### config.mk
export PLATFORM = asap7
export DESIGN_NAME = llbit_ctrl
export DESIGN_NICKNAME = d
export VERILOG_FILES = /design/src/rtl/llbit_ctrl.sv
export SDC_FILE = /design/constraint.sdc
export NUM_CORES = 1
export LEC_CHECK = 0
export BUFFER_PORTS_ARGS = -buffer_cell BUFx2_ASAP7_75t_R
export CAP_MARGIN = 20
export CORE_UTILIZATION = 49
export CORNER = BC
export CTS_BUF_LIST = BUFx2_ASAP7_75t_R BUFx4_ASAP7_75t_R BUFx8_ASAP7_75t_R
export DETAILED_ROUTE_END_ITERATION = 7
export GPL_TIMING_DRIVEN = 0
export PLACE_DENSITY = 0.81
export SLEW_MARGIN = 20
export SYNTH_ARGS = -nofsm -noshare
export SYNTH_HDL_FRONTEND = slang
export SYNTH_SLANG_ARGS = --single-unit
### constraint.sdc
# times in ps, capacitances in fF
create_clock -name clk -period 245 [get_ports clk]
set_input_delay 0 -clock clk [delete_from_list [all_inputs] [get_ports clk]]
set_output_delay 0 -clock clk [all_outputs]
set_load 1 [all_outputs]
### src/rtl/llbit_ctrl.sv
// llbit_ctrl: LLbit resource controller for the MIPS pipeline.
//
// Tracks LL operations between EX issue and WB retirement, holds the
// architectural link state and link address, arbitrates the LLbit clear
// sources and decides SC success.
//
// state  | meaning
// IDLE   | no valid link; SC will fail
// LINKED | LLbit set; link_addr_q holds the linked word address
//
// Ports:
//   clk, rst_n       core clock (rising edge), async active-low reset
//   ll_issue         LL issued in EX, allocates one pending LLbit write
//   sc_issue/sc_addr SC in EX requesting LLbit evaluation
//   llbit_wr_wb, llbit_wdata_wb, link_addr_wb   LLbit write retiring at WB
//   store_valid/store_addr                      committed store snoop
//   excp_flush       exception/ERET flush
//   stall_req        hold EX: SC waiting on a pending LLbit write
//   pend_full        pending counter at PEND_DEPTH
//   sc_success       SC result, valid when sc_issue & ~stall_req
//   llbit            architectural LLbit
module llbit_ctrl #(
  parameter int ADDR_W     = 32,
  parameter int PEND_DEPTH = 4,
  parameter int CNT_W      = 3
) (
  input  logic              clk,
  input  logic              rst_n,
  input  logic              ll_issue,
  input  logic              sc_issue,
  input  logic [ADDR_W-1:0] sc_addr,
  input  logic              llbit_wr_wb,
  input  logic              llbit_wdata_wb,
  input  logic [ADDR_W-1:0] link_addr_wb,
  input  logic              store_valid,
  input  logic [ADDR_W-1:0] store_addr,
  input  logic              excp_flush,
  output logic              stall_req,
  output logic              pend_full,
  output logic              sc_success,
  output logic              llbit
);

  typedef enum logic {IDLE = 1'b0, LINKED = 1'b1} state_e;

  localparam logic [CNT_W-1:0] DEPTH_C = CNT_W'(PEND_DEPTH);

  state_e            state_q, state_d;
  logic [CNT_W-1:0]  pend_cnt_q, pend_cnt_d;
  logic [ADDR_W-1:0] link_addr_q, link_addr_d;

  logic linked;
  logic inc, dec;
  logic wb_set, wb_clr;
  logic store_hit, store_hit_new;
  logic clr_any;

  // Word-granular address compare: byte offset bits are ignored.
  function automatic logic addr_match(input logic [ADDR_W-1:0] a,
                                      input logic [ADDR_W-1:0] b);
    return a[ADDR_W-1:2] == b[ADDR_W-1:2];
  endfunction

  assign linked    = (state_q == LINKED);
  assign llbit     = linked;
  assign pend_full = (pend_cnt_q == DEPTH_C);

  // An SC must not evaluate while an older LL write is still in flight,
  // otherwise it would read a stale LLbit. A flush kills the SC instead.
  assign stall_req  = sc_issue & (pend_cnt_q != '0) & ~excp_flush;
  assign sc_success = sc_issue & ~stall_req & ~excp_flush & linked
                    & addr_match(sc_addr, link_addr_q);

  assign inc = ll_issue & ~pend_full;
  assign dec = llbit_wr_wb & (pend_cnt_q != '0);

  assign wb_set = llbit_wr_wb & llbit_wdata_wb;
  assign wb_clr = llbit_wr_wb & ~llbit_wdata_wb;

  assign store_hit     = store_valid & linked & addr_match(store_addr, link_addr_q);
  // A store to the address being linked this very cycle must also break it.
  assign store_hit_new = store_valid & wb_set & addr_match(store_addr, link_addr_wb);

  assign clr_any = store_hit | store_hit_new | sc_success | wb_clr;

  always_comb begin
    state_d     = state_q;
    pend_cnt_d  = pend_cnt_q;
    link_addr_d = link_addr_q;

    if (excp_flush) begin
      state_d    = IDLE;
      pend_cnt_d = '0;
    end else begin
      if (inc && !dec)      pend_cnt_d = pend_cnt_q + CNT_W'(1);
      else if (dec && !inc) pend_cnt_d = pend_cnt_q - CNT_W'(1);

      if (clr_any) begin
        state_d = IDLE;
      end else if (wb_set) begin
        state_d     = LINKED;
        link_addr_d = link_addr_wb;
      end
    end
  end

  always_ff @(posedge clk or negedge rst_n) begin
    if (!rst_n) begin
      state_q     <= IDLE;
      pend_cnt_q  <= '0;
      link_addr_q <= '0;
    end else begin
      state_q     <= state_d;
      pend_cnt_q  <= pend_cnt_d;
      link_addr_q <= link_addr_d;
    end
  end

endmodule

### asap7_excerpts/config.mk
# From asap7/config.mk (excerpt)
# The design's config.mk overrides what is set with ?=.
export DONT_USE_CELLS          = *x1p*_ASAP7* *xp*_ASAP7*
export DONT_USE_CELLS          += SDF* ICG*
export IO_PLACER_H             ?= M4
export IO_PLACER_V             ?= M5
export MIN_ROUTING_LAYER       ?= M2
export MIN_CLK_ROUTING_LAYER   ?= M4
export MAX_ROUTING_LAYER       ?= M7
### asap7_excerpts/tech.lef
# From asap7/lef/asap7_tech_1x_201209.lef (excerpt)
LAYER M2
  TYPE ROUTING ;
  DIRECTION HORIZONTAL ;
  WIDTH 0.018 ;
  PITCH 0.045 0.036 ;
END M2
LAYER M3
  TYPE ROUTING ;
  DIRECTION VERTICAL ;
  PITCH 0.036 ;
  WIDTH 0.018 ;
END M3
LAYER M4
  TYPE ROUTING ;
  DIRECTION HORIZONTAL ;
  PITCH 0.048 ;
  WIDTH 0.024 ;
END M4
LAYER M5
  TYPE ROUTING ;
  DIRECTION VERTICAL ;
  PITCH 0.048 ;
  WIDTH 0.024 ;
END M5
LAYER M6
  TYPE ROUTING ;
  DIRECTION HORIZONTAL ;
  PITCH 0.064 ;
  WIDTH 0.032 ;
END M6
LAYER M7
  TYPE ROUTING ;
  DIRECTION VERTICAL ;
  PITCH 0.064 ;
  WIDTH 0.032 ;
  TYPE ROUTING ;
  DIRECTION VERTICAL ;
END M7
# From asap7/lef/asap7sc7p5t_28_R_1x_220121a.lef (excerpt)
SITE asap7sc7p5t
  CLASS CORE ;
  SIZE 0.054 BY 0.270 ;
END asap7sc7p5t
### asap7_excerpts/setRC.tcl
# From asap7/setRC.tcl (excerpt)
# kohm/um and fF/um, for estimates until the routed wires are extracted.
set_layer_rc -layer M2 -resistance 4.62311E-02 -capacitance 1.84542E-01
set_layer_rc -layer M3 -resistance 3.63251E-02 -capacitance 1.53955E-01
set_layer_rc -layer M4 -resistance 2.03083E-02 -capacitance 1.89434E-01
set_layer_rc -layer M5 -resistance 1.93005E-02 -capacitance 1.71593E-01
set_layer_rc -layer M6 -resistance 1.18619E-02 -capacitance 1.76146E-01
set_layer_rc -layer M7 -resistance 1.25311E-02 -capacitance 1.47030E-01
set_wire_rc -signal -resistance 3.23151E-02 -capacitance 1.73323E-01
set_wire_rc -clock -resistance 5.13971E-02 -capacitance 1.44549E-01
### asap7_excerpts/cells.lib
/* Parts of the Liberty data used for synthesis and timing (excerpt, values as in the source). It
   holds, for a selection of cell families, the type with the most total area after synthesis (run
   1). It also covers part of the worst setup path after synthesis (run 1). Some of that path's arcs
   have their delay table, with only the index points near the path's slews and loads. Further
   tables are examples, with their first few index points only. All files have the units and
   conditions of the first. Everything else is left out. */
/* asap7/lib/NLDM/asap7sc7p5t_AO_RVT_FF_nldm_211120.lib.gz */
library (asap7sc7p5t_AO_RVT_FF_nldm_211120) {
  delay_model : table_lookup;
  capacitive_load_unit (1,ff);
  leakage_power_unit : "1pW";
  time_unit : "1ps";
  voltage_unit : "1V";
  nom_temperature : 0;
  nom_voltage : 0.77;
  operating_conditions (PVT_0P77V_0C) {
    process : 1;
    temperature : 0;
    voltage : 0.77;
  }
  lu_table_template (delay_template_7x7_x1) {
    variable_1 : input_net_transition;
    variable_2 : total_output_net_capacitance;
  }
  cell (AO21x2_ASAP7_75t_R) {
    area : 0.10206;
    leakage_power () {
      value : 117.924;
    }
    pin (Y) {
      direction : output;
      function : "(A1 * A2) + (B)";
      timing () {
        related_pin : "A2";
        timing_sense : positive_unate;
        timing_type : combinational;
        cell_rise (delay_template_7x7_x1) {
          index_1 ("5, 10, 20");
          index_2 ("1.44, 2.88");
          values ( \
            "15.0702, 17.6039", \
            "16.5757, 19.0694", \
            "19.1779, 21.6981" \
          );
        }
      }
    }
    pin (A1) {
      direction : input;
      capacitance : 0.619635;
      rise_capacitance : 0.619635;
      fall_capacitance : 0.612907;
    }
    pin (A2) {
      direction : input;
      capacitance : 0.635558;
      rise_capacitance : 0.635482;
      fall_capacitance : 0.635558;
    }
    pin (B) {
      direction : input;
      capacitance : 0.635811;
      rise_capacitance : 0.628616;
      fall_capacitance : 0.635811;
    }
  }
}
/* asap7/lib/NLDM/asap7sc7p5t_INVBUF_RVT_FF_nldm_220122.lib.gz */
library (asap7sc7p5t_INVBUF_RVT_FF_nldm_211120) {
  lu_table_template (delay_template_7x7_x1) {
    variable_1 : input_net_transition;
    variable_2 : total_output_net_capacitance;
  }
  cell (BUFx6f_ASAP7_75t_R) {
    area : 0.1458;
    pin (Y) {
      direction : output;
      function : "A";
      timing () {
        related_pin : "A";
        timing_sense : positive_unate;
        timing_type : combinational;
        cell_rise (delay_template_7x7_x1) {
          index_1 ("5, 10, 20");
          index_2 ("5.76, 11.52");
          values ( \
            "12.8783, 15.8158", \
            "14.4453, 17.3573", \
            "17.0001, 19.9247" \
          );
        }
      }
    }
    pin (A) {
      direction : input;
      capacitance : 1.33316;
      rise_capacitance : 1.33316;
      fall_capacitance : 1.32962;
    }
  }
  cell (INVx1_ASAP7_75t_R) {
    area : 0.04374;
    leakage_power () {
      value : 32.6162;
    }
    pin (Y) {
      direction : output;
      function : "!A";
    }
    pin (A) {
      direction : input;
      capacitance : 0.683716;
      rise_capacitance : 0.683678;
      fall_capacitance : 0.683716;
    }
  }
}
/* asap7/lib/NLDM/asap7sc7p5t_SIMPLE_RVT_FF_nldm_211120.lib.gz */
library (asap7sc7p5t_SIMPLE_RVT_FF_nldm_250407) {
  lu_table_template (delay_template_7x7) {
    variable_1 : input_net_transition;
    variable_2 : total_output_net_capacitance;
  }
  cell (AND3x1_ASAP7_75t_R) {
    area : 0.08748;
    cell_leakage_power : 64.4823;
    leakage_power () {
      value : 64.4823;
    }
    pin (Y) {
      direction : output;
      function : "(A * B * C)";
    }
    pin (A) {
      direction : input;
      capacitance : 0.653322;
      rise_capacitance : 0.652422;
      fall_capacitance : 0.653322;
    }
    pin (B) {
      direction : input;
      capacitance : 0.612447;
      rise_capacitance : 0.612447;
      fall_capacitance : 0.601276;
    }
    pin (C) {
      direction : input;
      capacitance : 0.645417;
      rise_capacitance : 0.645417;
      fall_capacitance : 0.633478;
    }
  }
  cell (AND4x2_ASAP7_75t_R) {
    area : 0.11664;
    pin (Y) {
      direction : output;
      function : "(A * B * C * D)";
      timing () {
        related_pin : "A";
        timing_sense : positive_unate;
        timing_type : combinational;
        cell_fall (delay_template_7x7) {
          index_1 ("10, 20, 40");
          index_2 ("2.88, 5.76, 11.52");
          values ( \
            "15.8993, 19.5832, 26.4396", \
            "18.9133, 22.6112, 29.4847", \
            "23.1463, 26.9583, 33.9313" \
          );
        }
      }
    }
    pin (A) {
      direction : input;
      capacitance : 0.656848;
      rise_capacitance : 0.655768;
      fall_capacitance : 0.656848;
    }
    pin (B) {
      direction : input;
      capacitance : 0.613642;
      rise_capacitance : 0.613642;
      fall_capacitance : 0.602716;
    }
    pin (C) {
      direction : input;
      capacitance : 0.611367;
      rise_capacitance : 0.611367;
      fall_capacitance : 0.600087;
    }
    pin (D) {
      direction : input;
      capacitance : 0.629098;
      rise_capacitance : 0.629098;
      fall_capacitance : 0.616871;
    }
  }
  cell (NAND2x2_ASAP7_75t_R) {
    area : 0.1458;
    pin (Y) {
      direction : output;
      function : "(!A) + (!B)";
      timing () {
        related_pin : "B";
        timing_sense : negative_unate;
        timing_type : combinational;
        cell_rise (delay_template_7x7) {
          index_1 ("10, 20");
          index_2 ("2.88, 5.76, 11.52");
          values ( \
            "10.0419, 14.0515, 21.8378", \
            "12.9648, 17.418, 25.23" \
          );
        }
      }
    }
    pin (A) {
      direction : input;
      capacitance : 2.09909;
      rise_capacitance : 2.09909;
      fall_capacitance : 2.03619;
    }
    pin (B) {
      direction : input;
      capacitance : 2.22176;
      rise_capacitance : 2.21795;
      fall_capacitance : 2.22176;
    }
  }
  cell (OR4x1_ASAP7_75t_R) {
    area : 0.10206;
    pin (Y) {
      direction : output;
      function : "(A) + (B) + (C) + (D)";
      timing () {
        related_pin : "D";
        timing_sense : positive_unate;
        timing_type : combinational;
        cell_fall (delay_template_7x7) {
          index_1 ("5, 10, 20");
          index_2 ("0.72, 1.44");
          values ( \
            "25.4774, 28.3551", \
            "26.2724, 29.148", \
            "27.7786, 30.6621" \
          );
        }
      }
    }
    pin (A) {
      direction : input;
      capacitance : 0.65693;
      rise_capacitance : 0.65693;
      fall_capacitance : 0.65538;
    }
    pin (B) {
      direction : input;
      capacitance : 0.613645;
      rise_capacitance : 0.602144;
      fall_capacitance : 0.613645;
    }
    pin (C) {
      direction : input;
      capacitance : 0.612334;
      rise_capacitance : 0.599666;
      fall_capacitance : 0.612334;
    }
    pin (D) {
      direction : input;
      capacitance : 0.630443;
      rise_capacitance : 0.61667;
      fall_capacitance : 0.630443;
    }
  }
  cell (XNOR2x2_ASAP7_75t_R) {
    area : 0.16038;
    cell_leakage_power : 154.365;
    leakage_power () {
      value : 154.365;
    }
    pin (Y) {
      direction : output;
      function : "(A * B) + (!A * !B)";
    }
    pin (A) {
      direction : input;
      capacitance : 1.08224;
      rise_capacitance : 1.07583;
      fall_capacitance : 1.08224;
    }
    pin (B) {
      direction : input;
      capacitance : 1.01434;
      rise_capacitance : 1.01434;
      fall_capacitance : 0.918217;
    }
  }
}
/* asap7/lib/NLDM/asap7sc7p5t_SEQ_RVT_FF_nldm_220123.lib */
library (asap7sc7p5t_SEQ_RVT_FF_nldm_220123) {
  power_lut_template (passive_power_template_7x1) {
    variable_1 : input_transition_time;
  }
  cell (DFFASRHQNx1_ASAP7_75t_R) {
    area : 0.37908;
    leakage_power () {
      value : 190.671;
    }
    pin (QN) {
      direction : output;
      function : "IQN";
    }
    pin (CLK) {
      direction : input;
      capacitance : 0.503152;
      rise_capacitance : 0.503152;
      fall_capacitance : 0.502958;
      internal_power () {
        when : "(!D * !RESETN * !SETN * !QN)";
        rise_power (passive_power_template_7x1) {
          index_1 ("5, 10");
          values ( \
            "0.3345, 0.32966" \
          );
        }
      }
    }
    pin (D) {
      direction : input;
      capacitance : 0.623429;
      rise_capacitance : 0.623429;
      fall_capacitance : 0.620511;
    }
    pin (RESETN) {
      direction : input;
      capacitance : 0.802909;
      rise_capacitance : 0.802909;
      fall_capacitance : 0.800303;
    }
    pin (SETN) {
      direction : input;
      capacitance : 1.16446;
      rise_capacitance : 1.16211;
      fall_capacitance : 1.16446;
    }
    ff (IQN,IQNN) {
      clear : "!SETN";
      clocked_on : "CLK";
      next_state : "!D";
      preset : "!RESETN";
    }
  }
}
==> The excerpt's cells in the synthesized netlist (run 1) <==
{ "synth_cell_usage": {"columns": ["cell_type", "n", "total_area_um2"], "rows": [
  ["DFFASRHQNx1", 34, 12.889],
  ["XNOR2x2", 34, 5.453],
  ["AND3x1", 36, 3.149],
  ["AO21x2", 30, 3.062],
  ["INVx1", 46, 2.012],
  ["OR4x1", 19, 1.939],
  ["BUFx6f", 7, 1.021],
  ["NAND2x2", 1, 0.146],
  ["AND4x2", 1, 0.117],
  ["types not in the excerpt (21)", 99, 12.714],
  ["all cells", 307, 42.501]
]} }

==> Slew, load and delay along the worst setup path after synthesis (run 1) <==
No wires, ideal clock.
{ "synth_launch": {"path_kind": "register to register", "launch_clock_arrival_ps": 0.0} }
{ "synth_path_arcs": {"columns": ["cell_type", "pins", "edges", "in_slew_ps", "load_fF", "cell_delay_ps", "out_arrival_ps"], "rows": [
  ["DFFASRHQNx1", "CLK->QN", "rise->rise", 0.0, 3.40, 46.5, 46.5],
  ["XNOR2x2", "A->Y", "rise->fall", 30.4, 0.63, 28.5, 75.0],
  ["OR4x1", "D->Y", "fall->fall", 6.9, 0.63, 25.4, 100.4],
  ["OR4x1", "D->Y", "fall->fall", 9.4, 0.52, 25.4, 125.8],
  ["OR5x1", "C->Y", "fall->fall", 8.9, 0.66, 30.2, 156.0],
  ["AND4x2", "A->Y", "fall->fall", 11.0, 6.84, 21.2, 177.2],
  ["NAND2x2", "B->Y", "fall->rise", 19.6, 4.00, 14.6, 191.7],
  ["BUFx6f", "A->Y", "rise->rise", 18.7, 6.35, 17.0, 208.7],
  ["AO21x2", "A2->Y", "rise->rise", 10.0, 0.62, 15.2, 223.9]
]} }
{ "synth_path_end": {"arrival_time_ps": 223.9, "required_time_ps": 230.4, "path_slack_ps": 6.5} }

==> results.cfg, run 1 <==
[outcome]
status = finished, violations left
failed_checks = hold timing, setup timing

[logic_synthesis]
synth_adder_area_share_pct = 0
synth_seq_area_share_pct = 30.3
async_flop_share_pct = 100
synthSimpleGateAreaFrac_pct = 19.1
synth_xor_area_share_pct = 26.0
synth.area.top_cells = DFFASRHQNx1 30%, XNOR2x2 13%, XOR2x2 9.1%
synthesis.area_sq_um = 42.5
yosysWarningCount = 1
synth.ff_latch_count = 34
yosys-top-cells-count = 46 x INVx1, 36 x AND3x1, 34 x DFFASRHQNx1, 34 x XNOR2x2, 30 x AO21x2
synth_comb_area_leader = XOR/XNOR gates
synth_area_leader_cell = DFFASRHQNx1
syn_inst = 307
ys.flop_type = DFFASRHQNx1
ys_types = 30
synth_compound_area_share_pct = 16.2
syn-mean-instance-area_sq_um = 0.138
synth_most_common_cell = INVx1
synth_top_area_share_pct = 30.3

[drt]
ant_nets = 0
dr.pass1.iters = 3
wl_um = 1250
dr_wl_m3_um = 623
wl_m4_um = 170
viasPerCell = 6.60
wl_m2_um = 387
via_count = 3932
wire_per_inst_um = 2.10
drt_iter0_drc = 70
drc_errors = 0

[timing]
setup_viol = 30
worstMarginPinSlew_ps = 124
hold_slack_ps = -1.40
max_slew_margin_pct = 61.2
drv_slew = 0
rsz0062_at_grt = true
setup_tns_ps = -366
fmax_ghz = 3.86
finalHoldViolCount = 1
min_period_over_period_pct = 106
period_needed_ps = 259
clock_skew_ps = 3.63
fin_ws_ps = -14.0

[pwr]
p_sw_share_pct = 32.8
peakVddDrop_v = 0.00359
design_power_total_uw = 773
p_switching_uw = 253
p_leak_nw = 34.9
power_density_mw_per_mm2 = 12800
p_seq_share_pct = 33.6
combPwrFrac_pct = 46.4
p_int_uw = 520
p_clk_share_pct = 20.0

[floorplanning]
initial_core_util_pct = 50.1
io_pins = 108
die-area_sq_um = 128
dieWidth_um = 11.3
rows = 34
die_h_um = 11.3
core-area_sq_um = 84.8

[run]
max_cap_viol_count = 0

[cts]
root_buffer = BUFx2
clk_latency_ps = 39
clock-sinks = 34
cts.reportedPaths.clkPinSlew_ps = 24
cts_buffers = 5
max-clock-path-buffers = 2
cts_tree = done
htree_levels = 2

[place]
io_buffers = 100
globalplace.congestion = 0.569
post-place-cells = 508
place_ws_ps = -14.5
dp.final_hpwl_um = 942

[setup_path]
crit_type = flip-flop to flip-flop
required_ps = 281
start_kind = flip-flop
cp_max_fo = 10
cp.arrival_ps = 295
cp-end-kind = flip-flop

[final_layout]
final_cells = 596
areaGrowthSynthToFinish_pct = 41.5
final_util_pct = 71.0
diodes = 0
drive_gt1_share_pct = 56.8
fin_nets = 631

[global_route]
globalRouteOverflowTotal = 0
grt_pass1_wl_um = 1890
grt_pass1_vias = 3885
grt_use_total_pct = 12.2
grt_start_max_net_pins = 35

[hold_path]
hp-class = input pin to asynchronous set/reset pin
[sequential cells by signal, summed over array words and instances, names as in the netlist]
signal	count
llbit	1
link_addr_q	30
pend_cnt_q	3
[per-stage QoR]
step                hold slack (ps)  instance area (sq um)
floorplan                     -16.9                   43.9
global placement               14.9                   53.2
detailed placement             15.0                   53.2
CTS                           0.258                   60.0
global route                  0.200                   60.2
finish                        -1.40                   60.2
[per-layer routing]
layer	GRT usage (%)	part of all wire [%]
M5	4.00	5.5
M4	4.43	14
M7	0	0
M3	25.7	50
M2	25.3	31
M6	0	0
[cells by family (layout without fill, tap and decap cells)]
kind of cell,Yosys count,after routing
other,1,34
DFF,34,34
xor gates and xnor gates,68,68
AOI/OAI and AO/OA,60,60
and+or+nand+nor,85,85
buffers and inverters,59,247
[layout by cell type, fill, tap and decap left out, types with 4 or more instances in the layout]
cell type / instances
AO21x1: 4
BUFx3: 16
INVx1: 46
OAI22x1: 7
XOR2x2: 24
AND2x2: 4
XNOR2x1: 10
NOR2x1: 5
AND3x1: 36
AO22x1: 10
TIEHIx1: 34
BUFx6f: 7
DFFASRHQNx1: 34
OR3x1: 5
BUFx2: 172
OR4x1: 19
OR5x1: 9
XNOR2x2: 34
AO21x2: 30
[power by group through the flow]
stage | logic, mW | clock network [mW] | registers [mW]
after floorplan | 0.236 | 0 | 0.259
after global placement | 0.307 | 0 | 0.267
after detailed placement | 0.311 | 0 | 0.268
after CTS | 0.353 | 0.154 | 0.258
after global routing | 0.369 | 0.160 | 0.262
final | 0.358 | 0.155 | 0.260
[worst paths after layout]
check / start / to / slack, ps / cells past startpoint
min reg2reg: llbit / llbit / 60 / 2
min in group clk: excp_flush / pend_cnt_q[1] / 3 / 5
min: rst_n / link_addr_q[8] / -1 / 3
max reg2reg: link_addr_q[23] / link_addr_q[26] / -14 / 9
max: link_addr_q[23] / link_addr_q[26] / -14 / 9
max in group asynchronous: rst_n / link_addr_q[9] / 216 / 3
[timing repair]
item	in CTS	in global routing
setup buffers	10	0
hold buffers	68	0
setup endpoints to repair	30	32
hold endpoints to repair	67	0
pin swaps	12	4
gates resized for setup	1	3
gates cloned	1	1
[critical path: stages, from the launching register on]
cell and delay [ps]:
DFFASRHQNx1 54, XNOR2x2 31, OR4x1 27, OR4x1 28
OR5x1 31, AND4x2 18, BUFx3 17, BUFx6f 16
AND3x1 15, AO21x2 18
[final cells by class]
cell class	instances	area, sq um
Buffer	11	1.37
Tap cell	68	1.98
Clock buffer	8	0.889
Multi-Input combinational cell	213	26.1
Sequential cell	34	12.9
Timing Repair Buffer	180	13.3
Inverter	48	2.14
Tie cell	34	1.49
Fill cell	433	24.6
No activity file was read; power rests on OpenSTA's default activity.
==> run 2: changes to the inputs <==
--- a/config.mk
+++ b/config.mk
@@ -7,12 +7,13 @@
 export LEC_CHECK = 0
 export BUFFER_PORTS_ARGS = -buffer_cell BUFx2_ASAP7_75t_R
 export CAP_MARGIN = 20
-export CORE_UTILIZATION = 49
+export CORE_UTILIZATION = 25
 export CORNER = BC
 export CTS_BUF_LIST = BUFx2_ASAP7_75t_R BUFx4_ASAP7_75t_R BUFx8_ASAP7_75t_R
 export DETAILED_ROUTE_END_ITERATION = 7
 export GPL_TIMING_DRIVEN = 0
-export PLACE_DENSITY = 0.81
+export SETUP_SLACK_MARGIN = 30.0
+export SKIP_LAST_GASP = 1
 export SLEW_MARGIN = 20
 export SYNTH_ARGS = -nofsm -noshare
 export SYNTH_HDL_FRONTEND = slang
==> run 2 against run 1 <==
  * The flow finishes with violations (setup timing)
  * Clock skew is 1.5 ps lower
  * Cell area up 1.9%
  * Maximum frequency fell by 0.15%
  * Core utilization down 34 points
  * Register-to-register slack is essentially flat
  * Clock power up 15%
  * Critical endpoint is now link_addr_q[7]
  * Global-route usage decreased by 4.8 points
  * Sequential share of layout area is 0.40 points lower
  * Power increased by 3.3%
  * Highest routed layer unchanged
  * Critical path depth unchanged
  * Combinational power about the same
  * Sequential cell count unchanged
==> results.cfg, run 2 (same netlist as run 1, synthesis figures left out) <==
[outcome]
status = finished, violations left
failed_checks = setup timing

[global_route]
grt_pass1_vias = 3814
grt_start_max_net_pins = 35
grt_pass1_wl_um = 2050
grt_use_total_pct = 7.38
globalRouteOverflowTotal = 0

[setup_path]
regToRegStartpoint = link_addr_q[28]
worstRegToRegCells = 9
crit_path_cell_trace = XNOR2x1 > OR4x1 > OR5x1 > OR5x1 > AND4x2 > BUFx6f > BUFx6f > AND3x1 > AO21x2
r2r_slack_ps = -14
cp.arrival_ps = 298
crit_type = flip-flop to flip-flop
reg2reg_to = link_addr_q[7]
start_kind = flip-flop
slowest_delay_ps = 56
crit_buf_inv = 2
cp_max_fo = 5
cpMaxStageDelayCell = DFFASRHQNx1
critical_path.top_delay_family = simple AND/OR/NAND/NOR gates
cp-end-kind = flip-flop
required_ps = 284

[floorplanning]
core-area_sq_um = 164
die_h_um = 15.0
io_pins = 108
die-area_sq_um = 226
rows = 47
initial_core_util_pct = 25.8
dieWidth_um = 15.0

[cts]
max-clock-path-buffers = 2
cts.reportedPaths.clkPinSlew_ps = 16
clk_latency_ps = 42
cts_tree = done
htree_levels = 2
clock-sinks = 34
cts_buffers = 5
root_buffer = BUFx4

[pwr]
peakVddDrop_v = 0.00353
combPwrFrac_pct = 44.7
p_seq_share_pct = 32.9
power_density_mw_per_mm2 = 13000
p_clk_share_pct = 22.4
p_leak_nw = 35.3
p_sw_share_pct = 32.1
p_switching_uw = 256
p_int_uw = 542

[final_layout]
final_common_cell = BUFx2
final_util_pct = 37.3
areaGrowthSynthToFinish_pct = 44.3
final_cells = 620
layout_common_cells = 168 x BUFx2, 46 x INVx1, 36 x AND3x1
largest_register_ffs = 30
top_register = link_addr_q
drive_gt1_share_pct = 56.7
diodes = 0
fin_nets = 629
n_fill_cell = 839

[run]
max_cap_viol_count = 0

[timing]
fmax_ghz = 3.86
worstMarginPinSlew_ps = 123
rsz0062_at_grt = true
period_needed_ps = 259
fin_ws_ps = -14.4
finalHoldViolCount = 0
min_period_over_period_pct = 106
clock_skew_ps = 2.13
setup_viol = 31
drv_slew = 0
max_slew_margin_pct = 61.5

[place]
io_buffers = 100
post-place-cells = 534
dp.final_hpwl_um = 1100
globalplace.congestion = 0.591

[drt]
dr.pass1.iters = 4
ant_nets = 0
via_count = 3838
viasPerCell = 6.19
drc_errors = 0
wl_um = 1380
wire_per_inst_um = 2.23
drt_iter0_drc = 63

[hold_path]
hp-class = input pin to asynchronous set/reset pin
==> run 2: area by class of cell <==
cell class              count  area, sq um  share of cell area (%)
plain buffers              11         1.60                    2.62
clock buffers               8         1.04                    1.69
inverters                  48         2.14                    3.50
multi-input cells         213         26.1                    42.5
flip-flops and latches     34         12.9                    21.0
well taps                  94         2.74                    4.47
tie cells                  34         1.49                    2.43
repair buffers            178         13.4                    21.8
==> run 2: per-layer routing <==
metal / wire length, um / share of wire [%] / vias to the layer above / track usage (%)
M7: 0 / 0 / - / 0
M6: 0 / 0 / 0 / 0
M5: 81 / 5.9 / 0 / 2.62
M4: 137 / 9.9 / 67 / 2.70
M3: 663 / 48 / 278 / 14.7
M2: 501 / 36 / 2047 / 15.9
M1: - / - / 1446 / -
==> run 2: power groups by stage <==
| stage | Clock [mW] | Sequential, mW | Combinational, mW |
|---|---|---|---|
| after floorplan | 0 | 0.259 | 0.235 |
| after CTS | 0.180 | 0.263 | 0.350 |
| after global placement | 0 | 0.269 | 0.311 |
| final | 0.179 | 0.263 | 0.357 |
| after global routing | 0.186 | 0.267 | 0.370 |
| after detailed placement | 0 | 0.270 | 0.312 |
==> run 2: how the worst max path moves through the flow <==
stage	from	end	slack, ps	depth (start not counted)
finish	link_addr_q[28]	link_addr_q[7]	-14	9
global route	link_addr_q[28]	link_addr_q[12]	-21	8
CTS	link_addr_q[7]	link_addr_q[8]	-11	9
detailed placement	link_addr_q[18]	link_addr_q[19]	-15	8
global placement	link_addr_q[17]	link_addr_q[22]	-14	8
floorplan	link_addr_q[29]	link_addr_q[30]	8	8
==> run 2: timing repair <==
action,in CTS,in global routing
endpoints found under the hold margin,67,0
setup endpoints to repair,32,32
gates cloned,1,2
hold buffers,68,0
pin swaps,0,26
setup buffers,7,0
resized for setup,1,9
==> run 2: per-stage QoR <==
step	worst slack [ps]	setup TNS, ps	total power, mW	hold slack [ps]	instance area, sq um
after floorplan	7.62	0	0.494	-16.9	43.9
after global placement	-14.1	-396	0.579	15.3	54.0
after detailed placement	-15.3	-430	0.582	15.7	54.0
after CTS	-11.0	-289	0.793	0.313	60.7
after global routing	-21.2	-602	0.822	0.329	61.3
final	-14.4	-382	0.799	0.583	61.3
==> run 2: tightest hold or removal path: stages <==
cell	delay, ps
BUFx2	10
BUFx2	12
BUFx2	47
